`config.mk`:
```
export PLATFORM = ihp-sg13g2
export DESIGN_NAME = dram_arbiter
export DESIGN_NICKNAME = d
export VERILOG_FILES = /design/src/rtl/dram_arb_pkg.sv /design/src/rtl/dram_arbiter_rr_picker.sv /design/src/rtl/dram_arbiter.sv
export SDC_FILE = /design/constraint.sdc
export NUM_CORES = 1
export LEC_CHECK = 0
export ABC_AREA = 0
export BUFFER_PORTS_ARGS = -buffer_cell sg13g2_buf_2
export CAP_MARGIN = 30
export CORE_MARGIN = 22
export CORE_UTILIZATION = 35
export CTS_CLUSTER_DIAMETER = 100
export DETAILED_ROUTE_END_ITERATION = 8
export GPL_TIMING_DRIVEN = 0
export PLACE_DENSITY = 0.7
export SYNTH_ARGS = -nofsm -noshare
export SYNTH_HDL_FRONTEND = slang
export SYNTH_SLANG_ARGS = --single-unit
```
`constraint.sdc`:
```
create_clock -name i_clk -period 2 [get_ports i_clk]
set_input_delay 0.4 -clock i_clk [delete_from_list [all_inputs] [get_ports i_clk]]
set_output_delay 0.4 -clock i_clk [all_outputs]
set_load 0.1 [all_outputs]
```
`src/rtl/dram_arb_pkg.sv`:
```
// Shared types and constants for the DRAM arbiter: FSM encoding, request-code bit positions, bank ids.
// Latency: none (declarations only).
// Backpressure: not applicable.
package dram_arb_pkg;

    typedef enum logic [1:0] {
        IDLE    = 2'd0,
        ISSUE   = 2'd1,
        CAPTURE = 2'd2,
        RESP    = 2'd3
    } arb_state_t;

    // Layout of each core's 2-bit read/write code
    localparam int REQ_BIT  = 0;
    localparam int BANK_BIT = 1;

    localparam logic BANK_OPERAND = 1'b0;
    localparam logic BANK_RESULT  = 1'b1;

    // Width of a core index; a single-bit index is kept even for tiny arrays
    function automatic int idx_width(input int n);
        return (n > 1) ? $clog2(n) : 1;
    endfunction

endpackage

```
`src/rtl/dram_arbiter_rr_picker.sv`:
```
// Round-robin picker: first unmasked requester at or after ptr, wrapping past the top index.
// Latency: purely combinational.
// Backpressure: none; the caller decides when to act on the winner.
module rr_picker #(
    parameter int N     = 4,
    parameter int IDX_W = 2
) (
    input  logic [N-1:0]     req,
    input  logic [N-1:0]     mask,
    input  logic [IDX_W-1:0] ptr,
    output logic             vld,
    output logic [IDX_W-1:0] idx
);

    localparam logic [IDX_W-1:0] LAST_IDX = IDX_W'(N - 1);

    logic [N-1:0]     eligible;
    logic [IDX_W-1:0] cand;

    assign eligible = req & ~mask;

    // Walk the candidates starting at ptr; the first eligible one wins
    always_comb begin
        vld  = 1'b0;
        idx  = '0;
        cand = ptr;
        for (int i = 0; i < N; i++) begin
            if (!vld && eligible[cand]) begin
                vld = 1'b1;
                idx = cand;
            end
            cand = (cand == LAST_IDX) ? '0 : cand + IDX_W'(1);
        end
    end

endmodule

```
`src/rtl/dram_arbiter.sv`:
```
// Serialises per-core DRAM requests onto one single-port DRAM with round-robin arbitration.
// Latency: read strobe t+1, data and o_ready t+3; write strobe t+1, o_ready t+2 (t = IDLE sample cycle).
// Backpressure: a core holds its request level until its o_ready pulse; nothing is queued.
module dram_arbiter
    import dram_arb_pkg::*;
#(
    parameter int N_CORES = 4,
    parameter int ADDR_W  = 16,
    parameter int DATA_W  = 8
) (
    input  logic                        i_clk,
    input  logic                        i_rst,
    input  logic [N_CORES*ADDR_W-1:0]   i_req_addr,
    input  logic [N_CORES*2-1:0]        i_req_read,
    input  logic [N_CORES*2-1:0]        i_req_write,
    input  logic [N_CORES*DATA_W-1:0]   i_req_wdata,
    output logic [N_CORES*DATA_W-1:0]   o_rdata,
    output logic [N_CORES-1:0]          o_ready,
    output logic [ADDR_W-1:0]           o_mem_addr,
    output logic                        o_mem_bank,
    output logic                        o_mem_re,
    output logic                        o_mem_we,
    output logic [DATA_W-1:0]           o_mem_wdata,
    input  logic [DATA_W-1:0]           i_mem_rdata,
    output logic                        o_err
);

    localparam int               IDX_W    = idx_width(N_CORES);
    localparam logic [IDX_W-1:0] LAST_IDX = IDX_W'(N_CORES - 1);

    arb_state_t          state;
    arb_state_t          state_nxt;
    logic [N_CORES-1:0]  req_vec;
    logic [N_CORES-1:0]  mask;
    logic [IDX_W-1:0]    ptr;
    logic [IDX_W-1:0]    grant;
    logic [N_CORES-1:0]  grant_onehot;
    logic                op_write;
    logic                pick_vld;
    logic [IDX_W-1:0]    pick_idx;
    logic [1:0]          sel_rd;
    logic [1:0]          sel_wr;
    logic [ADDR_W-1:0]   sel_addr;
    logic [DATA_W-1:0]   sel_wdata;

    assign grant_onehot = N_CORES'(1) << grant;

    // A core is requesting when either code carries its request bit
    always_comb begin
        req_vec = '0;
        for (int k = 0; k < N_CORES; k++) begin
            req_vec[k] = i_req_read[k*2 + REQ_BIT] | i_req_write[k*2 + REQ_BIT];
        end
    end

    rr_picker #(
        .N     (N_CORES),
        .IDX_W (IDX_W)
    ) u_picker (
        .req  (req_vec),
        .mask (mask),
        .ptr  (ptr),
        .vld  (pick_vld),
        .idx  (pick_idx)
    );

    // Route the picked core's request bundle to the latch point
    always_comb begin
        sel_rd    = '0;
        sel_wr    = '0;
        sel_addr  = '0;
        sel_wdata = '0;
        for (int k = 0; k < N_CORES; k++) begin
            if (pick_idx == IDX_W'(k)) begin
                sel_rd    = i_req_read[k*2 +: 2];
                sel_wr    = i_req_write[k*2 +: 2];
                sel_addr  = i_req_addr[k*ADDR_W +: ADDR_W];
                sel_wdata = i_req_wdata[k*DATA_W +: DATA_W];
            end
        end
    end

    // State register
    always_ff @(posedge i_clk or posedge i_rst) begin
        if (i_rst) begin
            state <= IDLE;
        end else begin
            state <= state_nxt;
        end
    end

    // Next-state: reads take the CAPTURE detour, writes go straight to RESP
    always_comb begin
        state_nxt = state;
        case (state)
            IDLE:    if (pick_vld) state_nxt = ISSUE;
            ISSUE:   state_nxt = op_write ? RESP : CAPTURE;
            CAPTURE: state_nxt = RESP;
            RESP:    state_nxt = IDLE;
            default: state_nxt = IDLE;
        endcase
    end

    // Registered datapath: latch the grant, drive one strobe, capture data, pulse ready
    always_ff @(posedge i_clk or posedge i_rst) begin
        if (i_rst) begin
            o_mem_re    <= 1'b0;
            o_mem_we    <= 1'b0;
            o_mem_addr  <= '0;
            o_mem_bank  <= BANK_OPERAND;
            o_mem_wdata <= '0;
            o_ready     <= '0;
            o_rdata     <= '0;
            o_err       <= 1'b0;
            ptr         <= '0;
            mask        <= '0;
            grant       <= '0;
            op_write    <= 1'b0;
        end else begin
            o_mem_re <= 1'b0;
            o_mem_we <= 1'b0;
            o_ready  <= '0;
            case (state)
                IDLE: begin
                    // The post-RESP mask only covers this first IDLE cycle
                    mask <= '0;
                    if (pick_vld) begin
                        // Read+write together resolves to a write on the write-code bank
                        grant       <= pick_idx;
                        op_write    <= sel_wr[REQ_BIT];
                        o_mem_addr  <= sel_addr;
                        o_mem_bank  <= sel_wr[REQ_BIT] ? sel_wr[BANK_BIT] : sel_rd[BANK_BIT];
                        o_mem_wdata <= sel_wdata;
                        o_mem_re    <= ~sel_wr[REQ_BIT];
                        o_mem_we    <= sel_wr[REQ_BIT];
                        if (sel_rd[REQ_BIT] && sel_wr[REQ_BIT]) begin
                            o_err <= 1'b1;
                        end
                    end
                end
                ISSUE: begin
                    if (op_write) begin
                        o_ready <= grant_onehot;
                    end
                end
                CAPTURE: begin
                    for (int k = 0; k < N_CORES; k++) begin
                        if (grant == IDX_W'(k)) begin
                            o_rdata[k*DATA_W +: DATA_W] <= i_mem_rdata;
                        end
                    end
                    o_ready <= grant_onehot;
                end
                RESP: begin
                    ptr  <= (grant == LAST_IDX) ? '0 : grant + IDX_W'(1);
                    mask <= grant_onehot;
                end
                default: ;
            endcase
        end
    end

endmodule

```
==> flow_summary_export.csv, run 1 <==
group,metric,value,unit
clock_network,postCtsHoldBufs,0,
critical_path,required,2.17,ns
clock_network,clk_path_buf_depth,2,
timing,fmax,549,MHz
detailed_routing,num_vias,3477,
layout,regArea,0.00367,mm²
global_routing,grt_pass1_wl,28000,µm
layout,final_common_cell,"buf_2",
timing,timing.final.hold_violations,0,
layout,nFillCells,1112,
status,violations,"fanout limit",
critical_path,cp_common_cell,"buf_2",
global_routing,antenna_found_initial,0,
detailed_routing,drtPass1Iterations,4,
timing,skew,0.00491,ns
synth,yosysWarningCount,1,
layout,multi_input_area,0.00308,mm²
layout,diodes,0,
clock_network,ctsResizeCount,0,
critical_path,crit_fanout,8,
timing,slew_headroom,86.2,%
synth,synth_fp_nets,477,
layout,drive_gt1_share,37.5,%
floorplan,core_area,0.0200,mm²
timing,rsz0062_at_grt,"false",
timing,post-route-min-period,1.82,ns
timing,period_share,91.0,%
synth,syn-cell-area,0.00719,mm²
clock_network,cts_setup_buffers,0,
global_routing,grt_use_total,7.22,%
clock_network,insertion_delay,0.29,ns
floorplan,die_h,187,µm
detailed_routing,viasPerCell,5.89,
layout,post-route-cell-area,0.00985,mm²
run,maxCapViolCount,0,
clock_network,cts_root_buf,"buf_8",
power,power.static_leakage,718,nW
detailed_routing,routed_wl,19200,µm
clock_network,cts_tree,"built",
detailed_routing,drt-initial-drc-count,137,
layout,final_core_util,49.2,%
layout,syn_to_final_growth,37.0,%
detailed_routing,post-route-drc-count,0,
status,status,"finished with violations",
power,power_density,1040,mW/mm²
floorplan,die_w,187,µm
global_routing,first_global_vias,3771,
floorplan,n_tap_cell,0,
floorplan,die-area,0.0351,mm²
timing,setup_viol,0,
global_routing,grt_start_max_net_pins,17,
synth,netlist_instances,355,
detailed_routing,dr_wl_metal4,352,µm
synth,syn_avg_cell_area,20.2,µm²
synth,synth_ff_type,"dfrbpq_1",
synth,ys_seq_area_share,51.1,%
floorplan,initial_core_util,35.9,%
layout,final_cell_mix,"buf_2 (195), dfrbpq_1 (75), mux2_1 (67)",
floorplan,fp-row-count,37,
critical_path,cp.arrival,1.99,ns
place,portBuffers,185,
critical_path,r2r_start,"ptr[1]$_DFFE_PP0P_",
critical_path,path_cells,"buf_2 -> or2_1 -> buf_4 -> nand2_1 -> nand2_1 -> nor2_1 -> nor3_1 -> buf_2 -> buf_1 -> buf_2 -> buf_1 -> mux2_1",
critical_path,cpMaxStageDelayCell,"buf_1",
place,gp_congestion,0.641,
critical_path,r2r_cells,10,
min_path,min_path_cells,1,
clock_network,clk_pin_slew,0.03,ns
detailed_routing,wl_per_cell,32.6,µm
detailed_routing,postRouteAntennaNets,0,
detailed_routing,route.metal3.wl,9890,µm
layout,fin_nets,709,
place,placed_area,0.00907,mm²
clock_network,clock_sinks,75,
clock_network,cts_htree_levels,4,
critical_path,ff2ff_setup_slack,0.19,ns
synth,yosysUniqueCellTypes,30,
power,vdd_drop_max,0.00816,V
timing,drv_slew,0,
critical_path,startpoint_type,"input port",
critical_path,cp-end-kind,"flop",
place,dpl.hpwl,16000,µm
critical_path,cpPeakStageDelay,0.24,ns
min_path,min-delay-start,"o_err$_DFFE_PP0P_",
min_path,hold_class,"flop to flop",
global_routing,overflow,0,
timing,worst_slew_pin_slew,0.346,ns
timing,fanout_violations,1,
detailed_routing,top_layer_used,"Metal4",
critical_path,critPathKind,"input port to flop",
critical_path,startpoint,"i_req_read[0]",
synth,ys_seq_elements,75,
floorplan,ios,186,
detailed_routing,wl_metal2,8970,µm
clock_network,cts_buffers,17,
-- sequential cells by signal, summed over array words and instances (netlist names) --
register and flops:
o_mem_re 1, grant 2, ptr 2, mask 4, o_mem_we 1, o_mem_wdata 8, state 2, o_mem_bank 1
op_write 1, o_err 1, o_ready 4, o_rdata 32, o_mem_addr 16
-- worst paths after layout --
check	endpoint
hold / removal	o_err$_DFFE_PP0P_
setup / recovery	o_mem_addr[6]$_DFFE_PP0P_
max in group asynchronous	o_rdata[11]$_DFFE_PP0P_
setup reg to reg	o_err$_DFFE_PP0P_
min in group asynchronous	o_mem_we$_DFF_PP0_
hold reg to reg	o_err$_DFFE_PP0P_
-- cells in the mapped netlist (2+ instances only) --
master,n,area (µm²)
dfrbpq_1,75,3670
mux2_1,67,1220
o21ai_1,25,227
inv_1,21,114
nand2_1,21,152
a21oi_1,16,145
nor2_1,16,116
buf_1,13,94.3
a221oi_1,12,174
mux4_1,11,419
and2_1,10,90.7
buf_2,10,90.7
nor2b_1,10,90.7
a22oi_1,9,97.6
nand3_1,5,45.4
nor3_1,4,36.3
or2_1,4,36.3
and3_1,3,38.1
buf_4,3,43.5
nand2b_1,3,27.2
nand3b_1,3,38.1
a21o_1,2,25.4
buf_8,2,47.2
nand2_2,2,21.8
nand4_1,2,21.8
nor4_1,2,21.8
-- stage by stage --
step	TNS, ns	instances	power [mW]	hold WS, ns	setup WS [ns]
6_report	0	590	10.3	0.284	0.179
5_1_grt	0	590	10.7	0.300	0.0432
4_1_cts	0	590	10.3	0.288	0.164
3_5_place_dp	-0.755	568	8.61	0.280	-0.0990
3_3_place_gp	-30.26	540	8.45	0.275	-0.420
2_1_floorplan	0	355	7.45	0.266	0.0877
-- cell type report --
cell class / count / area share [%]
Buffer: 29 / 3.26
Clock buffer: 17 / 7.61
Multi-Input combinational cell: 230 / 31.3
Sequential cell: 75 / 37.3
Clock inverter: 5 / 0.276
Timing Repair Buffer: 213 / 19.1
Inverter: 21 / 1.16
-- routing by layer --
metal | up-vias | GRT usage, %
Metal2 | 1612 | 15.7
Metal1 | 1802 | -
Metal4 | 0 | 0.101
Metal3 | 63 | 13.3
Metal5 | - | 0
-- critical path, delay by kind of cell --
family	cells	cell delay, ns
buffers and inverters	6	0.90
AND/OR/NAND/NOR	5	0.48
multiplexers	1	0.22
-- kinds of logic after synthesis --
kind of cell           share of synthesized area [%]
AO/OA/AOI/OAI                                   9.31
flip-flops                                      51.1
multiplexers                                    22.7
XOR/XNOR                                       0.202
buffers and inverters                           6.06
AND/OR/NAND/NOR                                 10.6
-- power by group --
group / total [mW] / internal, mW / switching (mW)
sequential: 3.27 / 3.06 / 0.212
clock: 1.70 / 1.20 / 0.496
combinational: 5.31 / 1.82 / 3.50
total: 10.3 / 6.07 / 4.20
Note: power is estimated with default switching activity, not from simulation.
==> inputs of run 2 (changes only) <==
==> constraint.sdc (replaced) <==
create_clock -name i_clk -period 2 [get_ports i_clk]
set_input_delay 0.1 -clock i_clk [delete_from_list [all_inputs] [get_ports i_clk]]
set_output_delay 0.1 -clock i_clk [all_outputs]
set_load 0.1 [all_outputs]
==> flow_summary_export.csv, run 2 (synthesis gave the netlist of run 1 again) <==
group,metric,value,unit
status,status,"finished with violations",
status,violations,"fanout limit",
layout,regMostFlops,"o_rdata",
place,gp_congestion,0.641,
floorplan,core_area,0.0200,mm²
floorplan,initial_core_util,35.9,%
floorplan,die_w,187,µm
critical_path,worstReg2RegEnd,"o_err$_DFFE_PP0P_",
clock_network,clock_sinks,75,
detailed_routing,post-route-drc-count,0,
critical_path,cpPeakStageDelay,0.31,ns
layout,final_core_util,49.3,%
timing,rsz0062_at_grt,"false",
layout,reg.largest.list,"o_rdata: 32 flops, o_mem_addr: 16 flops, o_mem_wdata: 8 flops",
timing,timing.final.hold_violations,0,
layout,diodes,0,
clock_network,cts_tree,"built",
global_routing,grt_start_max_net_pins,17,
detailed_routing,drt-initial-drc-count,147,
floorplan,fp-row-count,37,
layout,syn_to_final_growth,37.2,%
detailed_routing,viasPerCell,5.90,
power,power_density,1040,mW/mm²
critical_path,cp-end-kind,"flop",
clock_network,cts_htree_levels,4,
layout,drive_gt1_share,37.4,%
timing,period_share,90.8,%
global_routing,grt_use_total,7.22,%
critical_path,crit_buf_inv,5,
clock_network,cts_buffers,17,
clock_network,cts_setup_buffers,0,
detailed_routing,wl_per_cell,32.5,µm
critical_path,crit_family,"buffers and inverters",
timing,slew_headroom,86.3,%
min_path,hold_class,"input port to flop",
power,vdd_drop_max,0.00816,V
floorplan,die_h,187,µm
critical_path,crit_end,"o_err$_DFFE_PP0P_",
critical_path,crit_cells,10,
timing,hold_slack,0.0265,ns
critical_path,ff2ff_setup_slack,0.18,ns
timing,post-route-min-period,1.82,ns
critical_path,cpMaxStageDelayCell,"mux4_1",
layout,final_common_cell,"buf_2",
timing,fanout_violations,1,
floorplan,ios,186,
clock_network,clk_pin_slew,0.03,ns
timing,setup_viol,0,
timing,drv_slew,0,
critical_path,r2r_start,"ptr[1]$_DFFE_PP0P_",
global_routing,overflow,0,
critical_path,startpoint,"ptr[1]$_DFFE_PP0P_",
global_routing,grt_pass1_wl,28000,µm
timing,skew,0.00490,ns
power,power.static_leakage,717,nW
clock_network,cts_root_buf,"buf_8",
global_routing,first_global_vias,3771,
layout,final_cell_mix,"buf_2 (195), dfrbpq_1 (75), mux2_1 (67)",
floorplan,n_tap_cell,0,
critical_path,path_cells,"buf_2 -> buf_1 -> nor3_1 -> o21ai_1 -> and3_1 -> buf_2 -> buf_4 -> buf_1 -> mux4_1 -> a21o_1",
layout,fin_nets,710,
detailed_routing,routed_wl,19200,µm
critical_path,startpoint_type,"flop",
critical_path,cp.arrival,1.99,ns
clock_network,clk_path_buf_depth,2,
floorplan,die-area,0.0351,mm²
critical_path,required,2.17,ns
detailed_routing,drtPass1Iterations,4,
timing,fmax,551,MHz
critical_path,critPathKind,"flop to flop",
timing,worst_slew_pin_slew,0.344,ns
clock_network,insertion_delay,0.29,ns
place,dpl.hpwl,16000,µm
run,maxCapViolCount,0,
detailed_routing,num_vias,3488,
critical_path,r2r_cells,10,
critical_path,crit_fanout,8,
layout,largest_reg_flops,32,
timing,tns,0,ns
global_routing,antenna_found_initial,0,
detailed_routing,postRouteAntennaNets,0,
place,portBuffers,185,
==> run 2: changes by cell type in the layout (fill, tap and decap cells not counted), sizes merged <==
cell | before | now
dlygate4sd3 | 0 | 1
==> run 2: what timing repair did <==
item,CTS,global route
hold buffers,0,1
resized for setup,0,0
hold endpoints to repair,0,1
==> run 2: per-layer routing <==
metal / routed length, µm / up-vias / track usage, %
Metal5: 0 / - / 0
Metal4: 359 / 0 / 0.101
Metal3: 9890 / 65 / 13.3
Metal2: 8980 / 1620 / 15.7
Metal1: - / 1803 / -
==> run 2: worst min-delay path by stage <==
stage | endpoint | cells after the start | from
after floorplan | o_rdata[24]$_DFFE_PP0P_ | 1 | i_mem_rdata[0]
after global placement | o_err$_DFFE_PP0P_ | 1 | o_err$_DFFE_PP0P_
after detailed placement | o_err$_DFFE_PP0P_ | 1 | o_err$_DFFE_PP0P_
after CTS | o_rdata[19]$_DFFE_PP0P_ | 2 | i_mem_rdata[3]
after global routing | o_rdata[18]$_DFFE_PP0P_ | 2 | i_mem_rdata[2]
final | o_rdata[14]$_DFFE_PP0P_ | 2 | i_mem_rdata[6]
==> run 2: where the power goes <==
| group | total (mW) | switching [mW] | internal (mW) |
|---|---|---|---|
| clock network | 1.70 | 0.496 | 1.20 |
| registers | 3.27 | 0.213 | 3.06 |
| logic | 5.31 | 3.49 | 1.82 |
==> run 2: metrics by stage <==
step / instance area (µm²) / setup slack (ns) / instances / total power, mW
floorplan: 7190 / 0.388 / 355 / 7.45
global placement: 8870 / -0.120 / 540 / 8.45
detailed placement: 9070 / 0.201 / 568 / 8.61
CTS: 9850 / 0.186 / 590 / 10.3
global route: 9860 / 0.0497 / 591 / 10.7
finish: 9860 / 0.184 / 591 / 10.3
==> run 2: layout make-up <==
| type | instances | area [µm²] |
|---|---|---|
| fill | 1112 | 10100 |
| clock inverter | 5 | 27.2 |
| buffer | 29 | 321 |
| timing repair buffer | 214 | 1900 |
| inverter | 21 | 114 |
| multi-input combinational | 230 | 3080 |
| clock buffer | 17 | 749 |
| sequential | 75 | 3670 |
==> inputs of run 3 (changes only) <==
- HOLD_SLACK_MARGIN: default -> 0.08
- PLACE_DENSITY: 0.7 -> 0.71
- SYNTH_HIERARCHICAL: default -> 1
==> flow_summary_export.csv, run 3 <==
group,metric,value,unit
status,status,"finished with violations",
status,violations,"fanout limit",
critical_path,crit_fanout,8,
layout,final_common_cell,"buf_2",
detailed_routing,post-route-drc-count,0,
floorplan,core_area,0.0187,mm²
layout,fin_nets,600,
layout,nFillCells,1031,
synth,yosysUniqueCellTypes,25,
run,maxCapViolCount,0,
layout,final_core_util,48.5,%
power,vdd_drop_max,0.00913,V
clock_network,insertion_delay,0.33,ns
global_routing,grt_use_total,7.17,%
timing,period_share,92.6,%
clock_network,cts_htree_levels,4,
critical_path,startpoint_type,"flop",
detailed_routing,viasPerCell,5.82,
floorplan,n_tap_cell,0,
power,power_density,1040,mW/mm²
clock_network,clk_path_buf_depth,2,
timing,drv_slew,0,
power,power.static_leakage,680,nW
clock_network,clk_pin_slew,0.03,ns
place,place_inst,451,
clock_network,cts_buffers,17,
critical_path,required,2.21,ns
detailed_routing,drtPass1Iterations,4,
layout,stdcell_count,481,
synth,ys_seq_elements,75,
layout,post-route-cell-area,0.00910,mm²
synth,ys_seq_area_share,54.9,%
critical_path,cp-end-kind,"flop",
clock_network,clock_sinks,75,
floorplan,ios,186,
synth,synth_fp_nets,365,
timing,timing.final.hold_violations,0,
floorplan,die-area,0.0332,mm²
timing,fanout_violations,1,
synth,netlist_instances,243,
timing,skew,0.00516,ns
layout,regMostFlops,"o_rdata",
synth,yosys.area.top_type_share,54.9,%
critical_path,r2r_start,"mask[3]$_DFFE_PP0P_",
synth,yosysTopAreaCell,"dfrbpq_1",
detailed_routing,postRouteAntennaNets,0,
timing,fmax,540,MHz
layout,diodes,0,
synth,synth_ff_type,"dfrbpq_1",
global_routing,antenna_found_initial,0,
synth,yosysWarningCount,4,
global_routing,grt_pass1_wl,25800,µm
place,placed_area,0.00854,mm²
layout,drive_gt1_share,48.0,%
timing,rsz0062_at_grt,"false",
timing,worst_slew_pin_slew,0.285,ns
floorplan,initial_core_util,35.7,%
global_routing,first_global_vias,3195,
layout,reg.largest.list,"o_rdata: 32 flops, o_mem_addr: 16 flops, o_mem_wdata: 8 flops",
place,portBuffers,185,
floorplan,fp-row-count,36,
synth,yosysMostFrequentCell,"dfrbpq_1",
clock_network,cts_tree,"built",
clock_network,cts_root_buf,"buf_4",
global_routing,overflow,0,
synth,synth_top_cells_by_area,"dfrbpq_1 (55%), mux2_1 (16%), mux4_1 (16%)",
min_path,min-delay-start,"i_req_addr[25]",
detailed_routing,drt-initial-drc-count,131,
synth,yosys-top-cells-count,"dfrbpq_1 (75), mux2_1 (60), mux4_1 (28), nand2_1 (10), o21ai_1 (8)",
timing,post-route-min-period,1.85,ns
min_path,hold_class,"input port to flop",
place,dpl.hpwl,14600,µm
detailed_routing,wl_per_cell,36.6,µm
timing,setup_viol,0,
floorplan,die_w,182,µm
place,gp_congestion,0.611,
layout,final_cell_mix,"buf_2 (192), dfrbpq_1 (75), mux2_1 (60)",
layout,largest_reg_flops,32,
detailed_routing,routed_wl,17600,µm
floorplan,die_h,182,µm
synth,syn-cell-area,0.00669,mm²
clock_network,cts_setup_buffers,0,
detailed_routing,num_vias,2800,
synth,syn_avg_cell_area,27.5,µm²
layout,syn_to_final_growth,36.0,%
power,finalPower,9.51,mW
timing,slew_headroom,88.6,%
critical_path,critPathKind,"flop to flop",
critical_path,startpoint,"mask[3]$_DFFE_PP0P_",
global_routing,grt_start_max_net_pins,17,
critical_path,cp.arrival,2.06,ns
## run 3: changes by cell type in the layout (fill, tap and decap cells not counted), moves of 7 or more
| cell | delta |
|---|---|
| nand2_1 | -11 |
| mux2_1 | -7 |
| nor2_1 | -9 |
| o21ai_1 | -17 |
| a21oi_1 | -11 |
| mux4_1 | +17 |
| dlygate4sd3_1 | +7 |
| buf_8 | +18 |
| and2_1 | -10 |
| a221oi_1 | -11 |
| inv_1 | -15 |
| buf_16 | -16 |
| buf_1 | -22 |
## run 3: kinds of logic after synthesis
| group | Yosys count | synth area share, % |
|---|---|---|
| buffers and inverters | 16 | 3.55 |
| multiplexers | 89 | 32.5 |
| AND/OR/NAND/NOR | 42 | 5.88 |
| flip-flops | 75 | 54.9 |
| AO/OA/AOI/OAI | 21 | 3.17 |
## run 3: layout make-up
type | instances | area (µm²) | share of cell area [%]
sequential | 75 | 3670 | 40.4
multi-input combinational | 152 | 2790 | 30.6
timing repair buffer | 216 | 1980 | 21.8
clock buffer | 17 | 392 | 4.31
buffer | 10 | 205 | 2.25
inverter | 6 | 32.7 | 0.359
clock inverter | 5 | 27.2 | 0.299
## run 3: critical path, cell delays in order, from the launching register on
cell      delay, ns
dfrbpq_1       0.19
nand2b_2       0.14
a221oi_1       0.16
a21oi_1        0.08
a21oi_2        0.12
buf_8          0.11
buf_2          0.19
buf_8          0.13
buf_2          0.20
mux4_1         0.29
mux2_1         0.12
## run 3: where the power goes
part	switching, mW	internal [mW]
Clock	0.407	0.609
Sequential	0.267	3.05
Combinational	3.20	1.97
Total	3.88	5.63
## run 3: metal layers
layer	up-vias	global-route usage, %	wire length, µm
Metal5	-	0	0
Metal4	0	0.0543	132
Metal3	25	11.8	8170
Metal2	1301	17.5	9300
Metal1	1474	-	-
## run 3: path summary, 6_finish.rpt
path	endpoint	slack [ns]	cells after the start
max	o_mem_addr[2]$_DFFE_PP0P_	0.15	10
min	o_mem_addr[9]$_DFFE_PP0P_	0.12	3
max reg2reg	o_mem_addr[2]$_DFFE_PP0P_	0.15	10
min reg2reg	o_err$_DFFE_PP0P_	0.29	1
max in group asynchronous	o_rdata[15]$_DFFE_PP0P_	1.18	5
min in group asynchronous	o_err$_DFFE_PP0P_	0.24	3
## run 3: repair_timing
item                                   CTS  global route
resized for setup                        4             1
setup endpoints to repair               22             6
endpoints found under the hold margin   32             0
hold buffers                             8             0
## run 3: through the flow
stage / worst slack (ns) / TNS [ns] / hold WS [ns]
after floorplan: 0.388 / 0 / 0.229
after global placement: -0.105 / -6.67 / 0.276
after detailed placement: -0.295 / -4.57 / 0.282
after CTS: 0.0710 / 0 / 0.100
after global routing: 0.0332 / 0 / 0.100
final: 0.149 / 0 / 0.117
